===== src/rtl/onehot_decoder_seq_if.sv =====
// Request/response bundle for the registered one-hot decoder.
// The master drives requests; the slave (decoder) drives dout/busy/done.
interface onehot_decoder_seq_if #(
    parameter int unsigned SEL_W = 4
) ();
    localparam int unsigned OUT_W = 2 ** SEL_W;

    logic             en;
    logic             sel_valid;
    logic [SEL_W-1:0] sel;
    logic             hold;
    logic             scan_start;
    logic             scan_stop;
    logic [OUT_W-1:0] dout;
    logic             busy;
    logic             done;

    modport master (
        output en, sel_valid, sel, hold, scan_start, scan_stop,
        input  dout, busy, done
    );

    modport slave (
        input  en, sel_valid, sel, hold, scan_start, scan_stop,
        output dout, busy, done
    );
endinterface


===== src/rtl/onehot_decoder_seq.sv =====
// Registered SEL_W-to-2^SEL_W one-hot decoder with pulse/hold output,
// global enable and an autonomous single-sweep scan sequencer.
module onehot_decoder_seq #(
    parameter int unsigned SEL_W      = 4,
    parameter int unsigned SCAN_DWELL = 1
) (
    input  logic                 clk,
    input  logic                 rst,
    onehot_decoder_seq_if.slave  bus
);
    localparam int unsigned OUT_W   = 2 ** SEL_W;
    localparam int unsigned DWELL_W = 8;
    localparam logic [DWELL_W-1:0] DWELL_LAST = DWELL_W'(SCAN_DWELL - 1);
    localparam logic [SEL_W-1:0]   LINE_LAST  = SEL_W'(OUT_W - 1);

    typedef enum logic {IDLE, SCAN} state_t;

    state_t             state;
    logic [SEL_W-1:0]   line;
    logic [DWELL_W-1:0] dwell;
    logic [OUT_W-1:0]   dout_r;
    logic               busy_r;
    logic               done_r;

    assign bus.dout = dout_r;
    assign bus.busy = busy_r;
    assign bus.done = done_r;

    always_ff @(posedge clk or posedge rst) begin
        if (rst) begin
            state  <= IDLE;
            line   <= '0;
            dwell  <= '0;
            dout_r <= '0;
            busy_r <= 1'b0;
            done_r <= 1'b0;
        end else if (!bus.en) begin
            // Blank the output and freeze the sequencer; requests are dropped.
            dout_r <= '0;
            done_r <= 1'b0;
        end else begin
            done_r <= 1'b0;
            case (state)
                IDLE: begin
                    if (bus.scan_start) begin
                        state  <= SCAN;
                        line   <= '0;
                        dwell  <= '0;
                        dout_r <= OUT_W'(1);
                        busy_r <= 1'b1;
                    end else if (bus.sel_valid) begin
                        dout_r <= OUT_W'(1) << bus.sel;
                    end else if (!bus.hold) begin
                        dout_r <= '0;
                    end
                end
                SCAN: begin
                    if (bus.scan_stop) begin
                        state  <= IDLE;
                        dout_r <= '0;
                        busy_r <= 1'b0;
                    end else if (dout_r == '0) begin
                        // Blank output in SCAN means we are resuming after en=0.
                        dout_r <= OUT_W'(1) << line;
                    end else if (dwell == DWELL_LAST) begin
                        dwell <= '0;
                        if (line == LINE_LAST) begin
                            state  <= IDLE;
                            line   <= '0;
                            dout_r <= '0;
                            busy_r <= 1'b0;
                            done_r <= 1'b1;
                        end else begin
                            line   <= line + SEL_W'(1);
                            dout_r <= OUT_W'(1) << (line + SEL_W'(1));
                        end
                    end else begin
                        dwell <= dwell + DWELL_W'(1);
                    end
                end
                default: state <= IDLE;
            endcase
        end
    end
endmodule

===== src/flat_wrapper.sv =====
// flat-port wrapper written by rule: the top's interface ports become plain ports
module onehot_decoder_seq_flat 
#(
    parameter int unsigned SEL_W      = 4,
    parameter int unsigned SCAN_DWELL = 1
)
  (clk, rst, bus_en, bus_sel_valid, bus_sel, bus_hold, bus_scan_start, bus_scan_stop, bus_dout, bus_busy, bus_done);
  onehot_decoder_seq_if #(.SEL_W(SEL_W)) bus_i ();
  input  logic clk;
  input  logic rst;
  input wire logic [$bits(bus_i.en)-1:0] bus_en;
  input wire logic [$bits(bus_i.sel_valid)-1:0] bus_sel_valid;
  input wire logic [$bits(bus_i.sel)-1:0] bus_sel;
  input wire logic [$bits(bus_i.hold)-1:0] bus_hold;
  input wire logic [$bits(bus_i.scan_start)-1:0] bus_scan_start;
  input wire logic [$bits(bus_i.scan_stop)-1:0] bus_scan_stop;
  output wire logic [$bits(bus_i.dout)-1:0] bus_dout;
  output wire logic [$bits(bus_i.busy)-1:0] bus_busy;
  output wire logic [$bits(bus_i.done)-1:0] bus_done;
  assign bus_i.en = bus_en;
  assign bus_i.sel_valid = bus_sel_valid;
  assign bus_i.sel = bus_sel;
  assign bus_i.hold = bus_hold;
  assign bus_i.scan_start = bus_scan_start;
  assign bus_i.scan_stop = bus_scan_stop;
  assign bus_dout = bus_i.dout;
  assign bus_busy = bus_i.busy;
  assign bus_done = bus_i.done;
  onehot_decoder_seq #(.SEL_W(SEL_W), .SCAN_DWELL(SCAN_DWELL)) u_core (.clk(clk), .rst(rst), .bus(bus_i));
endmodule

===== config.mk =====
export PLATFORM = ihp-sg13g2
export DESIGN_NAME = onehot_decoder_seq_flat
export DESIGN_NICKNAME = d
export VERILOG_FILES = /design/src/rtl/onehot_decoder_seq_if.sv /design/src/rtl/onehot_decoder_seq.sv /design/src/flat_wrapper.sv
export SDC_FILE = /design/constraint.sdc
export NUM_CORES = 1
export LEC_CHECK = 0
export BUFFER_PORTS_ARGS = -buffer_cell sg13g2_buf_4
export CORE_ASPECT_RATIO = 0.9
export CORE_MARGIN = 20
export CORE_UTILIZATION = 40
export CTS_CLUSTER_DIAMETER = 200
export DETAILED_ROUTE_END_ITERATION = 8
export GPL_ROUTABILITY_DRIVEN = 1
export SYNTH_ARGS = -nofsm -noshare
export SYNTH_HDL_FRONTEND = slang
export SYNTH_SLANG_ARGS = --single-unit

===== constraint.sdc =====
create_clock -name clk -period 2.5 [get_ports clk]
set_input_delay 0.5 -clock clk [delete_from_list [all_inputs] [get_ports clk]]
set_output_delay 0.5 -clock clk [all_outputs]
set_load 0.05 [all_outputs]

* Yosys cells after proc, flatten, opt, wreduce, memory -nomap -nowiden
Index checks and enable logic that the tools add are counted.
** Storage, ports and cells
- Bits of input ports :: 11
- Flip-flop bits (word level) :: 31
** Operators by class
- Shift operators :: 3
- Muxes and demuxes :: 38
- Equal/unequal tests :: 10
- $add $sub $neg :: 2
- Reduce and logical (&&, ||, !) cells :: 6
- Bitwise operators :: 1
** Operators by type and width (count)
- $mux 16 :: 8
- $shl 1x4->16 const A :: 3
- $mux 8 :: 4
- $pmux 16 s2 :: 1
- $mux 4 :: 5
- $logic_not 16->1 :: 1
- $mux 1 :: 16
- $pmux 8 s2 :: 1
- $ne 5x5->1 const B :: 2
- $reduce_and 5->1 :: 2
- $ne 3x3->1 const B :: 3
- $add 8x1->8 const B :: 1
- $logic_not 8->1 :: 1
- $ne 2x2->1 const B :: 4
- $pmux 4 s2 :: 1
- $add 4x1->4 const B :: 1
- $eq 4x4->1 const B :: 1
- $pmux 1 s2 :: 2
- $reduce_and 4->1 :: 1
- $reduce_and 2->1 :: 1
- $not 1->1 :: 1

* Longest topological paths before layout
Gate-level depths: netlist (run 1).
- Depth after elaboration :: 8
- Mapped depth :: 8

* Worst setup path after synthesis (run 1)
No wires, ideal clock.
- Path type :: input -> register
- Start :: input port bus_scan_stop
- End :: register u_core.dout_r[5] (netlist: u_core.bus.dout[5])
- Slack :: 1.197 ns
- Arrival time :: 1.174 ns
- Cell stages on the path :: 7
- Path through :: nand3b_1 a21o_1 o21ai_1 buf_1 buf_2 nand2_1 o21ai_1
** Between the ends
- Cells in the longest elaborated chain, start to end :: 3
- Elaborated cells on any way between the ends :: 5
- Classes of those cells :: eq/ne: 1; mux: 3; reduce/logical: 1
** Ends and longest elaborated chain
- start, declared :: RTL line flat_wrapper.sv:16 : input wire logic [$bits(bus_i.scan_stop)-1:0] bus_scan_stop;
- $mux 16 :: RTL line onehot_decoder_seq.sv:58 : if (bus.scan_stop) begin
- $pmux 16 s2 :: RTL line onehot_decoder_seq.sv:43 : case (state)
- $mux 16 :: RTL line onehot_decoder_seq.sv:37 : end else if (!bus.en) begin
- end signal, assigned :: RTL line onehot_decoder_seq.sv:52 : dout_r <= OUT_W'(1) << bus.sel;
- end signal, assigned :: RTL line onehot_decoder_seq.sv:64 : dout_r <= OUT_W'(1) << line;
- end signal, assigned :: RTL line onehot_decoder_seq.sv:75 : dout_r <= OUT_W'(1) << (line + SEL_W'(1));
- end, declared :: RTL line onehot_decoder_seq.sv:21 : logic [OUT_W-1:0] dout_r;
Parallel ways exist; a longest one is shown, timed or not.
A chain may end at the register's enable or synchronous reset.

* Worst setup path after layout (run 1)
- Start :: register u_core.dout_r[1] (netlist: u_core.bus.dout[1])
- End :: register u_core.dout_r[5] (netlist: u_core.bus.dout[5])
** Between the ends
- Cells in the longest elaborated chain, start to end :: 5
- Elaborated cells on any way between the ends :: 7
- Classes of those cells :: eq/ne: 1; mux: 4; reduce/logical: 2
** Ends and longest elaborated chain
- $logic_not 16->1 * :: RTL line onehot_decoder_seq.sv:62 : end else if (dout_r == '0) begin
- $mux 16 :: RTL line onehot_decoder_seq.sv:62
- $mux 16 :: RTL line onehot_decoder_seq.sv:58
- $pmux 16 s2 :: RTL line onehot_decoder_seq.sv:43
- $mux 16 :: RTL line onehot_decoder_seq.sv:37
Every way passes the cells marked *; elsewhere a longest branch is shown, timed or not.

==> impl_metrics.py, run 1 <==
metrics = {
    "global_route": {
        "overflow": 0,
        "grt_use_total_pct": 5.96,
        "grt_max_degree": 9,
        "antenna_found_initial": 0,
        "grt_pass1_wl_um": 11800,
        "grt_pass1_vias": 1951,
    },
    "placement": {
        "dpl-instance-area_sq_um": 3900,
        "place_hpwl_um": 5910,
        "port-buffer-count": 28,
        "gp_congestion": 0.499,
    },
    "die": {
        "initial_core_util_pct": 42.9,
        "tap-cell-count": 0,
        "die_y_um": 129,
        "rows": 22,
        "die_x_um": 139,
        "core_sq_um": 8180,
        "design.die.area_sq_um": 17900,
        "io_pins": 29,
    },
    "clock_network": {
        "tritoncts": "done",
        "post-cts-setup-buffers": 0,
        "ctsHoldBuffers": 0,
        "numCtsBuffers": 9,
        "clock_latency_ns": 0.22,
        "h-tree-depth": 3,
        "path_clk_slew_ns": 0.04,
        "clockBufferDepth": 2,
        "cts.sinks": 31,
        "cts_root_buf": "buf_4",
        "ctsResizeCount": 0,
    },
    "sta": {
        "setup_viol": 0,
        "hold_violations": 0,
        "rsz0062_at_grt": "false",
        "min_period_ns": 1.52,
        "slew_headroom_pct": 87.4,
        "tightest_slew_ns": 0.315,
        "slew_violations": 0,
        "setup_tns_ns": 0,
        "clock.fmax_ghz": 0.656,
        "skew_ns": 0.00821,
        "period_share_pct": 61.0,
        "fanout_violations": 0,
    },
    "setup_path": {
        "critPathKind": "reg2reg",
        "slowest_stage": "a22oi_1",
        "crit_path_start_kind": "register",
        "reg2reg_from": "u_core.bus.dout[1]$_DFFE_PP0P_",
        "crit_family": "simple AND/OR/NAND/NOR gates",
        "endpoint_kind": "register",
        "path_cells": "nor4_2 -> nand4_1 -> a22oi_1 -> nand2_2 -> buf_1 -> o21ai_1",
        "timing.reg2reg.setup_slack_ns": 0.98,
        "rr_endpoint": "u_core.bus.dout[5]$_DFFE_PP0P_",
        "cp.required_ns": 2.59,
        "slowest_delay_ns": 0.29,
        "reg2regPathDepth": 6,
        "critPathBufInv": 1,
        "worstPathMaxFanout": 6,
        "critical_path_arrival_ns": 1.61,
    },
    "routing": {
        "wl_metal4_um": 178,
        "metal3WireLength_um": 3500,
        "final_antenna_net_count": 0,
        "drc": 0,
        "dr.pass1.iters": 4,
        "finalWirelength_um": 7400,
        "initialDrtViolationCount": 67,
        "route.vias.total": 1840,
        "routed_via_density": 6.69,
        "drt-metal2-wl_um": 3700,
        "wl_per_cell_um": 26.9,
    },
    "power": {
        "power_switching_uw": 360,
        "p_comb_share_pct": 23.3,
        "internal_power_uw": 999,
        "leakage_nw": 273,
        "switching_share_pct": 26.5,
        "vdd_drop_max_uv": 2530,
        "pwr-share-seq_pct": 58.2,
        "clkPwrFrac_pct": 18.5,
        "powerDensity_nw_per_um2": 337,
    },
    "min_path": {
        "min_from": "u_core.bus.busy$_DFFE_PP0P_",
        "hp-class": "reg2reg",
        "whs_endpoint": "u_core.bus.busy$_DFFE_PP0P_",
        "min_path_cells": 2,
    },
    "layout": {
        "fin_nets": 287,
        "seqCellArea_sq_um": 1520,
        "post-route-cell-area_sq_um": 4040,
        "multi_input_area_sq_um": 1790,
        "syn_to_final_growth_pct": 15.0,
        "antenna_cells": 0,
        "fin_util_pct": 49.4,
        "num-fill-cells": 504,
        "drive_gt1_share_pct": 16.4,
    },
    "synth": {
        "syn_nets": 243,
        "synth.distinct_cells": 31,
        "avgSynthCellArea_sq_um": 15.1,
        "postSynthCellCount": 232,
        "synth_seq_area_share_pct": 43.2,
        "ys_ff_latch": 31,
        "synth_warnings": 1,
        "synth_area_sq_um": 3510,
    },
    "outcome": {
        "status": "finished clean",
    },
    "run": {
        "max_cap_violations": 0,
    },
}
## routing by layer
layer   global-route usage (%)  vias up  part of all wire (%)
Metal1                       -      953                     -
Metal2                    14.4      854                    50
Metal3                    10.0       31                    47
Metal4                       0        2                   2.4
Metal5                       0        -                  0.28
## cell usage after synthesis
cell | n | share of area, %
nor3_1 | 8 | 2.1
a22oi_1 | 15 | 4.6
and3_1 | 1 | 0.36
and2_1 | 9 | 2.3
nand2b_2 | 1 | 0.41
buf_4 | 1 | 0.41
buf_1 | 5 | 1.0
nand2b_1 | 6 | 1.5
a21oi_1 | 13 | 3.4
nor4_1 | 3 | 0.93
xnor2_1 | 1 | 0.41
nand3b_1 | 3 | 1.1
dfrbpq_1 | 31 | 43
inv_1 | 14 | 2.2
nand2_2 | 1 | 0.31
buf_2 | 3 | 0.77
mux2_1 | 4 | 2.1
a21o_1 | 3 | 1.1
or4_1 | 2 | 0.83
and4_1 | 5 | 2.1
nand4_1 | 3 | 0.93
nor2_1 | 16 | 3.3
or2_1 | 1 | 0.26
nor2b_1 | 9 | 2.3
a221oi_1 | 6 | 2.5
or3_1 | 1 | 0.36
nor4_2 | 6 | 3.7
nand2_1 | 25 | 5.2
nand3_1 | 10 | 2.6
o21ai_1 | 25 | 6.5
buf_16 | 1 | 1.3
## power groups by stage
stage          Combinational (mW)  Sequential, mW  Clock (mW)
3_5_place_dp                0.312           0.799           0
4_1_cts                     0.313           0.792       0.261
2_1_floorplan               0.235           0.811           0
5_1_grt                     0.346           0.798       0.279
6_report                    0.316           0.792       0.252
3_3_place_gp                0.314           0.798           0
## cells by family (layout without fill, tap and decap cells)
group	after synthesis	after routing	synth area share, %
AO/OA/AOI/OAI	62	62	18.0
XOR/XNOR	1	1	0.413
AND/OR/NAND/NOR	110	110	30.6
flip-flops	31	31	43.2
buffers and inverters	24	67	5.68
multiplexers	4	4	2.07
## cell usage in the layout, fill, tap and decap left out, drive strengths merged
cell type  count
a21o           3
a21oi         13
a221oi         6
a22oi         15
and2           9
and3           1
and4           5
buf           52
dfrbpq        31
inv           15
mux2           4
nand2         26
nand2b         7
nand3         10
nand3b         3
nand4          3
nor2          16
nor2b          9
nor3           8
nor4           9
o21ai         25
or2            1
or3            1
or4            2
xnor2          1
## flip-flops by register name, summed over array words and instances (netlist names)
signal and flops:
u_core.bus.busy 1, u_core.bus.done 1, u_core.bus.dout 16, u_core.dwell 8, u_core.line 4, u_core.state 1
## layout make-up
type	instances	share of cell area [%]
Clock inverter	1	0.135
Sequential cell	31	37.6
Inverter	14	1.89
Timing Repair Buffer	43	12.8
Clock buffer	9	3.23
Multi-Input combinational cell	177	44.4
## how the worst max path moves through the flow
stage,start,to,slack (ns),cells past startpoint
2_1_floorplan,bus_scan_stop,u_core.bus.dout[5]$_DFFE_PP0P_,1.20,7
3_3_place_gp,bus_en,u_core.bus.dout[1]$_DFFE_PP0P_,0.91,8
3_5_place_dp,bus_en,u_core.bus.dout[6]$_DFFE_PP0P_,0.89,8
4_1_cts,u_core.bus.dout[1]$_DFFE_PP0P_,u_core.bus.dout[5]$_DFFE_PP0P_,0.99,6
5_1_grt,u_core.bus.dout[8]$_DFFE_PP0P_,u_core.bus.dout[5]$_DFFE_PP0P_,0.86,6
6_report,u_core.bus.dout[1]$_DFFE_PP0P_,u_core.bus.dout[5]$_DFFE_PP0P_,0.98,6
## stage by stage
stage / hold slack (ns) / cells / power (mW) / worst slack, ns
4_1_cts: 0.307 / 275 / 1.36 / 0.991
3_3_place_gp: 0.296 / 265 / 1.11 / 0.915
5_1_grt: 0.330 / 275 / 1.42 / 0.860
6_report: 0.308 / 275 / 1.36 / 0.975
3_5_place_dp: 0.300 / 265 / 1.11 / 0.885
2_1_floorplan: 0.297 / 232 / 1.05 / 1.20
## tightest hold or removal path: cells and delay by family, from the launching register on
family / cells / cell delay [ns]
compound gates: 1 / 0.05
buf+inv: 1 / 0.03
flops: 1 / 0.19
(Power assumes the default switching activity.)
==> run 2, diff against run 1 <==
==> constraint.sdc (replaced) <==
create_clock -name clk -period 1.4 [get_ports clk]
set_input_delay 0.28 -clock clk [delete_from_list [all_inputs] [get_ports clk]]
set_output_delay 0.28 -clock clk [all_outputs]
set_load 0.05 [all_outputs]
==> run 2 against run 1 <==
  * Setup slack got worse by 0.90 ns
  * Register-to-register slack worse by 0.90 ns
  * Worst hold slack worse by 0.061 ns
  * Critical path depth unchanged
  * Flip-flop and latch count is the same
  * Critical endpoint is now u_core.bus.dout[2]$_DFFE_PP0P_
  * Routed wire length rose by 1.1%
  * Critical path type unchanged
==> impl_metrics.py, run 2 (synthesis gave the netlist of run 1 again) <==
metrics = {
    "setup_path": {
        "critical_path_arrival_ns": 1.42,
        "critPathKind": "reg2reg",
        "rr_endpoint": "u_core.bus.dout[2]$_DFFE_PP0P_",
        "crit_path_start_kind": "register",
        "cp.required_ns": 1.49,
        "slowest_delay_ns": 0.27,
        "endpoint_kind": "register",
        "reg2regPathDepth": 6,
        "timing.reg2reg.setup_slack_ns": 0.07,
        "worstPathMaxFanout": 7,
        "path_cells": "nor4_2 -> and4_2 -> buf_4 -> mux2_1 -> nand2_1 -> o21ai_1",
        "slowest_stage": "and4_2",
        "reg2reg_from": "u_core.bus.dout[11]$_DFFE_PP0P_",
    },
    "min_path": {
        "whs_endpoint": "u_core.bus.dout[14]$_DFFE_PP0P_",
        "min_path_cells": 3,
        "min_from": "bus_en",
        "hp-class": "in2reg",
    },
    "sta": {
        "period_share_pct": 94.8,
        "clock.fmax_ghz": 0.754,
        "hold_violations": 0,
        "setup_slack_ns": 0.0730,
        "slew_headroom_pct": 86.3,
        "setup_viol": 0,
        "skew_ns": 0.00643,
        "tightest_slew_ns": 0.344,
        "rsz0062_at_grt": "false",
        "slew_violations": 0,
        "min_period_ns": 1.33,
        "setup_tns_ns": 0,
        "fanout_violations": 0,
        "holdWs_ns": 0.247,
    },
    "clock_network": {
        "clockBufferDepth": 2,
        "numCtsBuffers": 9,
        "cts_root_buf": "buf_4",
        "path_clk_slew_ns": 0.04,
        "cts.sinks": 31,
        "h-tree-depth": 3,
        "tritoncts": "done",
        "clock_latency_ns": 0.23,
        "ctsHoldBuffers": 0,
    },
    "power": {
        "vdd_drop_max_uv": 5680,
        "leakage_nw": 271,
        "powerDensity_nw_per_um2": 598,
    },
    "outcome": {
        "status": "finished clean",
    },
    "layout": {
        "drive_gt1_share_pct": 17.6,
        "syn_to_final_growth_pct": 17.3,
        "multi_input_area_sq_um": 1800,
        "largest_register_ffs": 16,
        "seqCellArea_sq_um": 1520,
        "mostFrequentLayoutCell": "buf_4",
        "antenna_cells": 0,
        "post-route-cell-area_sq_um": 4120,
        "num-fill-cells": 491,
        "layout_common_cells": "buf_4, dfrbpq_1, nand2_1, o21ai_1, buf_1",
        "fin_nets": 296,
        "fin_util_pct": 50.4,
    },
    "die": {
        "die_y_um": 129,
        "die_x_um": 139,
        "io_pins": 29,
        "core_sq_um": 8180,
        "initial_core_util_pct": 42.9,
        "design.die.area_sq_um": 17900,
        "rows": 22,
        "tap-cell-count": 0,
    },
    "placement": {
        "port-buffer-count": 28,
        "dpl-instance-area_sq_um": 3970,
        "gp_congestion": 0.496,
        "place_hpwl_um": 5950,
        "dp_slack_ns": 0.0649,
    },
    "routing": {
        "dr.pass1.iters": 4,
        "wl_metal4_um": 185,
        "final_antenna_net_count": 0,
        "drt-metal2-wl_um": 3570,
        "wl_per_cell_um": 26.3,
        "top_layer": "Metal4",
        "drc": 0,
        "route.vias.total": 1891,
        "finalWirelength_um": 7480,
        "metal3WireLength_um": 3730,
        "initialDrtViolationCount": 77,
        "routed_via_density": 6.66,
    },
    "global_route": {
        "grt_max_degree": 9,
        "grt_pass1_wl_um": 11900,
        "antenna_found_initial": 0,
        "grt_pass1_vias": 1983,
        "grt_use_total_pct": 6.07,
        "overflow": 0,
    },
    "run": {
        "max_cap_violations": 0,
    },
}
[run 2: cell count changes in the layout (fill, tap and decap cells not counted)]
cell	delta
buf_4	+1
buf_2	+3
and4_2	+1
and4_1	-1
buf_1	+5
[run 2: metrics by stage]
step	power, mW	std cells
2_1_floorplan	1.87	232
3_3_place_gp	2.01	273
3_5_place_dp	2.01	273
4_1_cts	2.45	283
5_1_grt	2.57	284
6_report	2.47	284
[run 2: report_power, final]
group,internal (mW),switching (mW)
combinational,0.236,0.370
sequential,1.34,0.0694
clock,0.236,0.210
[run 2: layout make-up]
| class | instances | area share (%) |
|---|---|---|
| multi-input combinational | 177 | 43.6 |
| inverter | 14 | 1.85 |
| timing repair buffer | 52 | 14.4 |
| clock buffer | 9 | 3.17 |
| sequential | 31 | 36.9 |
| clock inverter | 1 | 0.132 |
[run 2: timing repair]
item,CTS,global route
gates resized for setup,0,3
endpoints found under the setup margin,0,9
setup buffers,0,1
[run 2: how the worst max path moves through the flow]
stage / startpoint / endpoint / cells after the start
2_1_floorplan: u_core.bus.dout[15]$_DFFE_PP0P_ / u_core.bus.dout[14]$_DFFE_PP0P_ / 6
3_3_place_gp: u_core.bus.dout[8]$_DFFE_PP0P_ / u_core.bus.dout[2]$_DFFE_PP0P_ / 6
3_5_place_dp: u_core.bus.dout[7]$_DFFE_PP0P_ / u_core.bus.dout[6]$_DFFE_PP0P_ / 6
4_1_cts: u_core.bus.dout[9]$_DFFE_PP0P_ / u_core.bus.dout[14]$_DFFE_PP0P_ / 6
5_1_grt: u_core.bus.dout[11]$_DFFE_PP0P_ / u_core.bus.dout[2]$_DFFE_PP0P_ / 6
6_report: u_core.bus.dout[11]$_DFFE_PP0P_ / u_core.bus.dout[2]$_DFFE_PP0P_ / 6
[run 2: routing by layer]
| metal | global-route usage, % | vias up |
|---|---|---|
| Metal3 | 10.8 | 34 |
| Metal1 | - | 973 |
| Metal5 | 0 | - |
| Metal2 | 13.9 | 884 |
| Metal4 | 0 | 0 |
[run 2: critical path: cells and delay by family (launching register included)]
kind | cells | cell delay, ns
mux | 1 | 0.14
simple gates | 3 | 0.58
flops | 1 | 0.22
compound gates | 1 | 0.11
buf+inv | 1 | 0.14
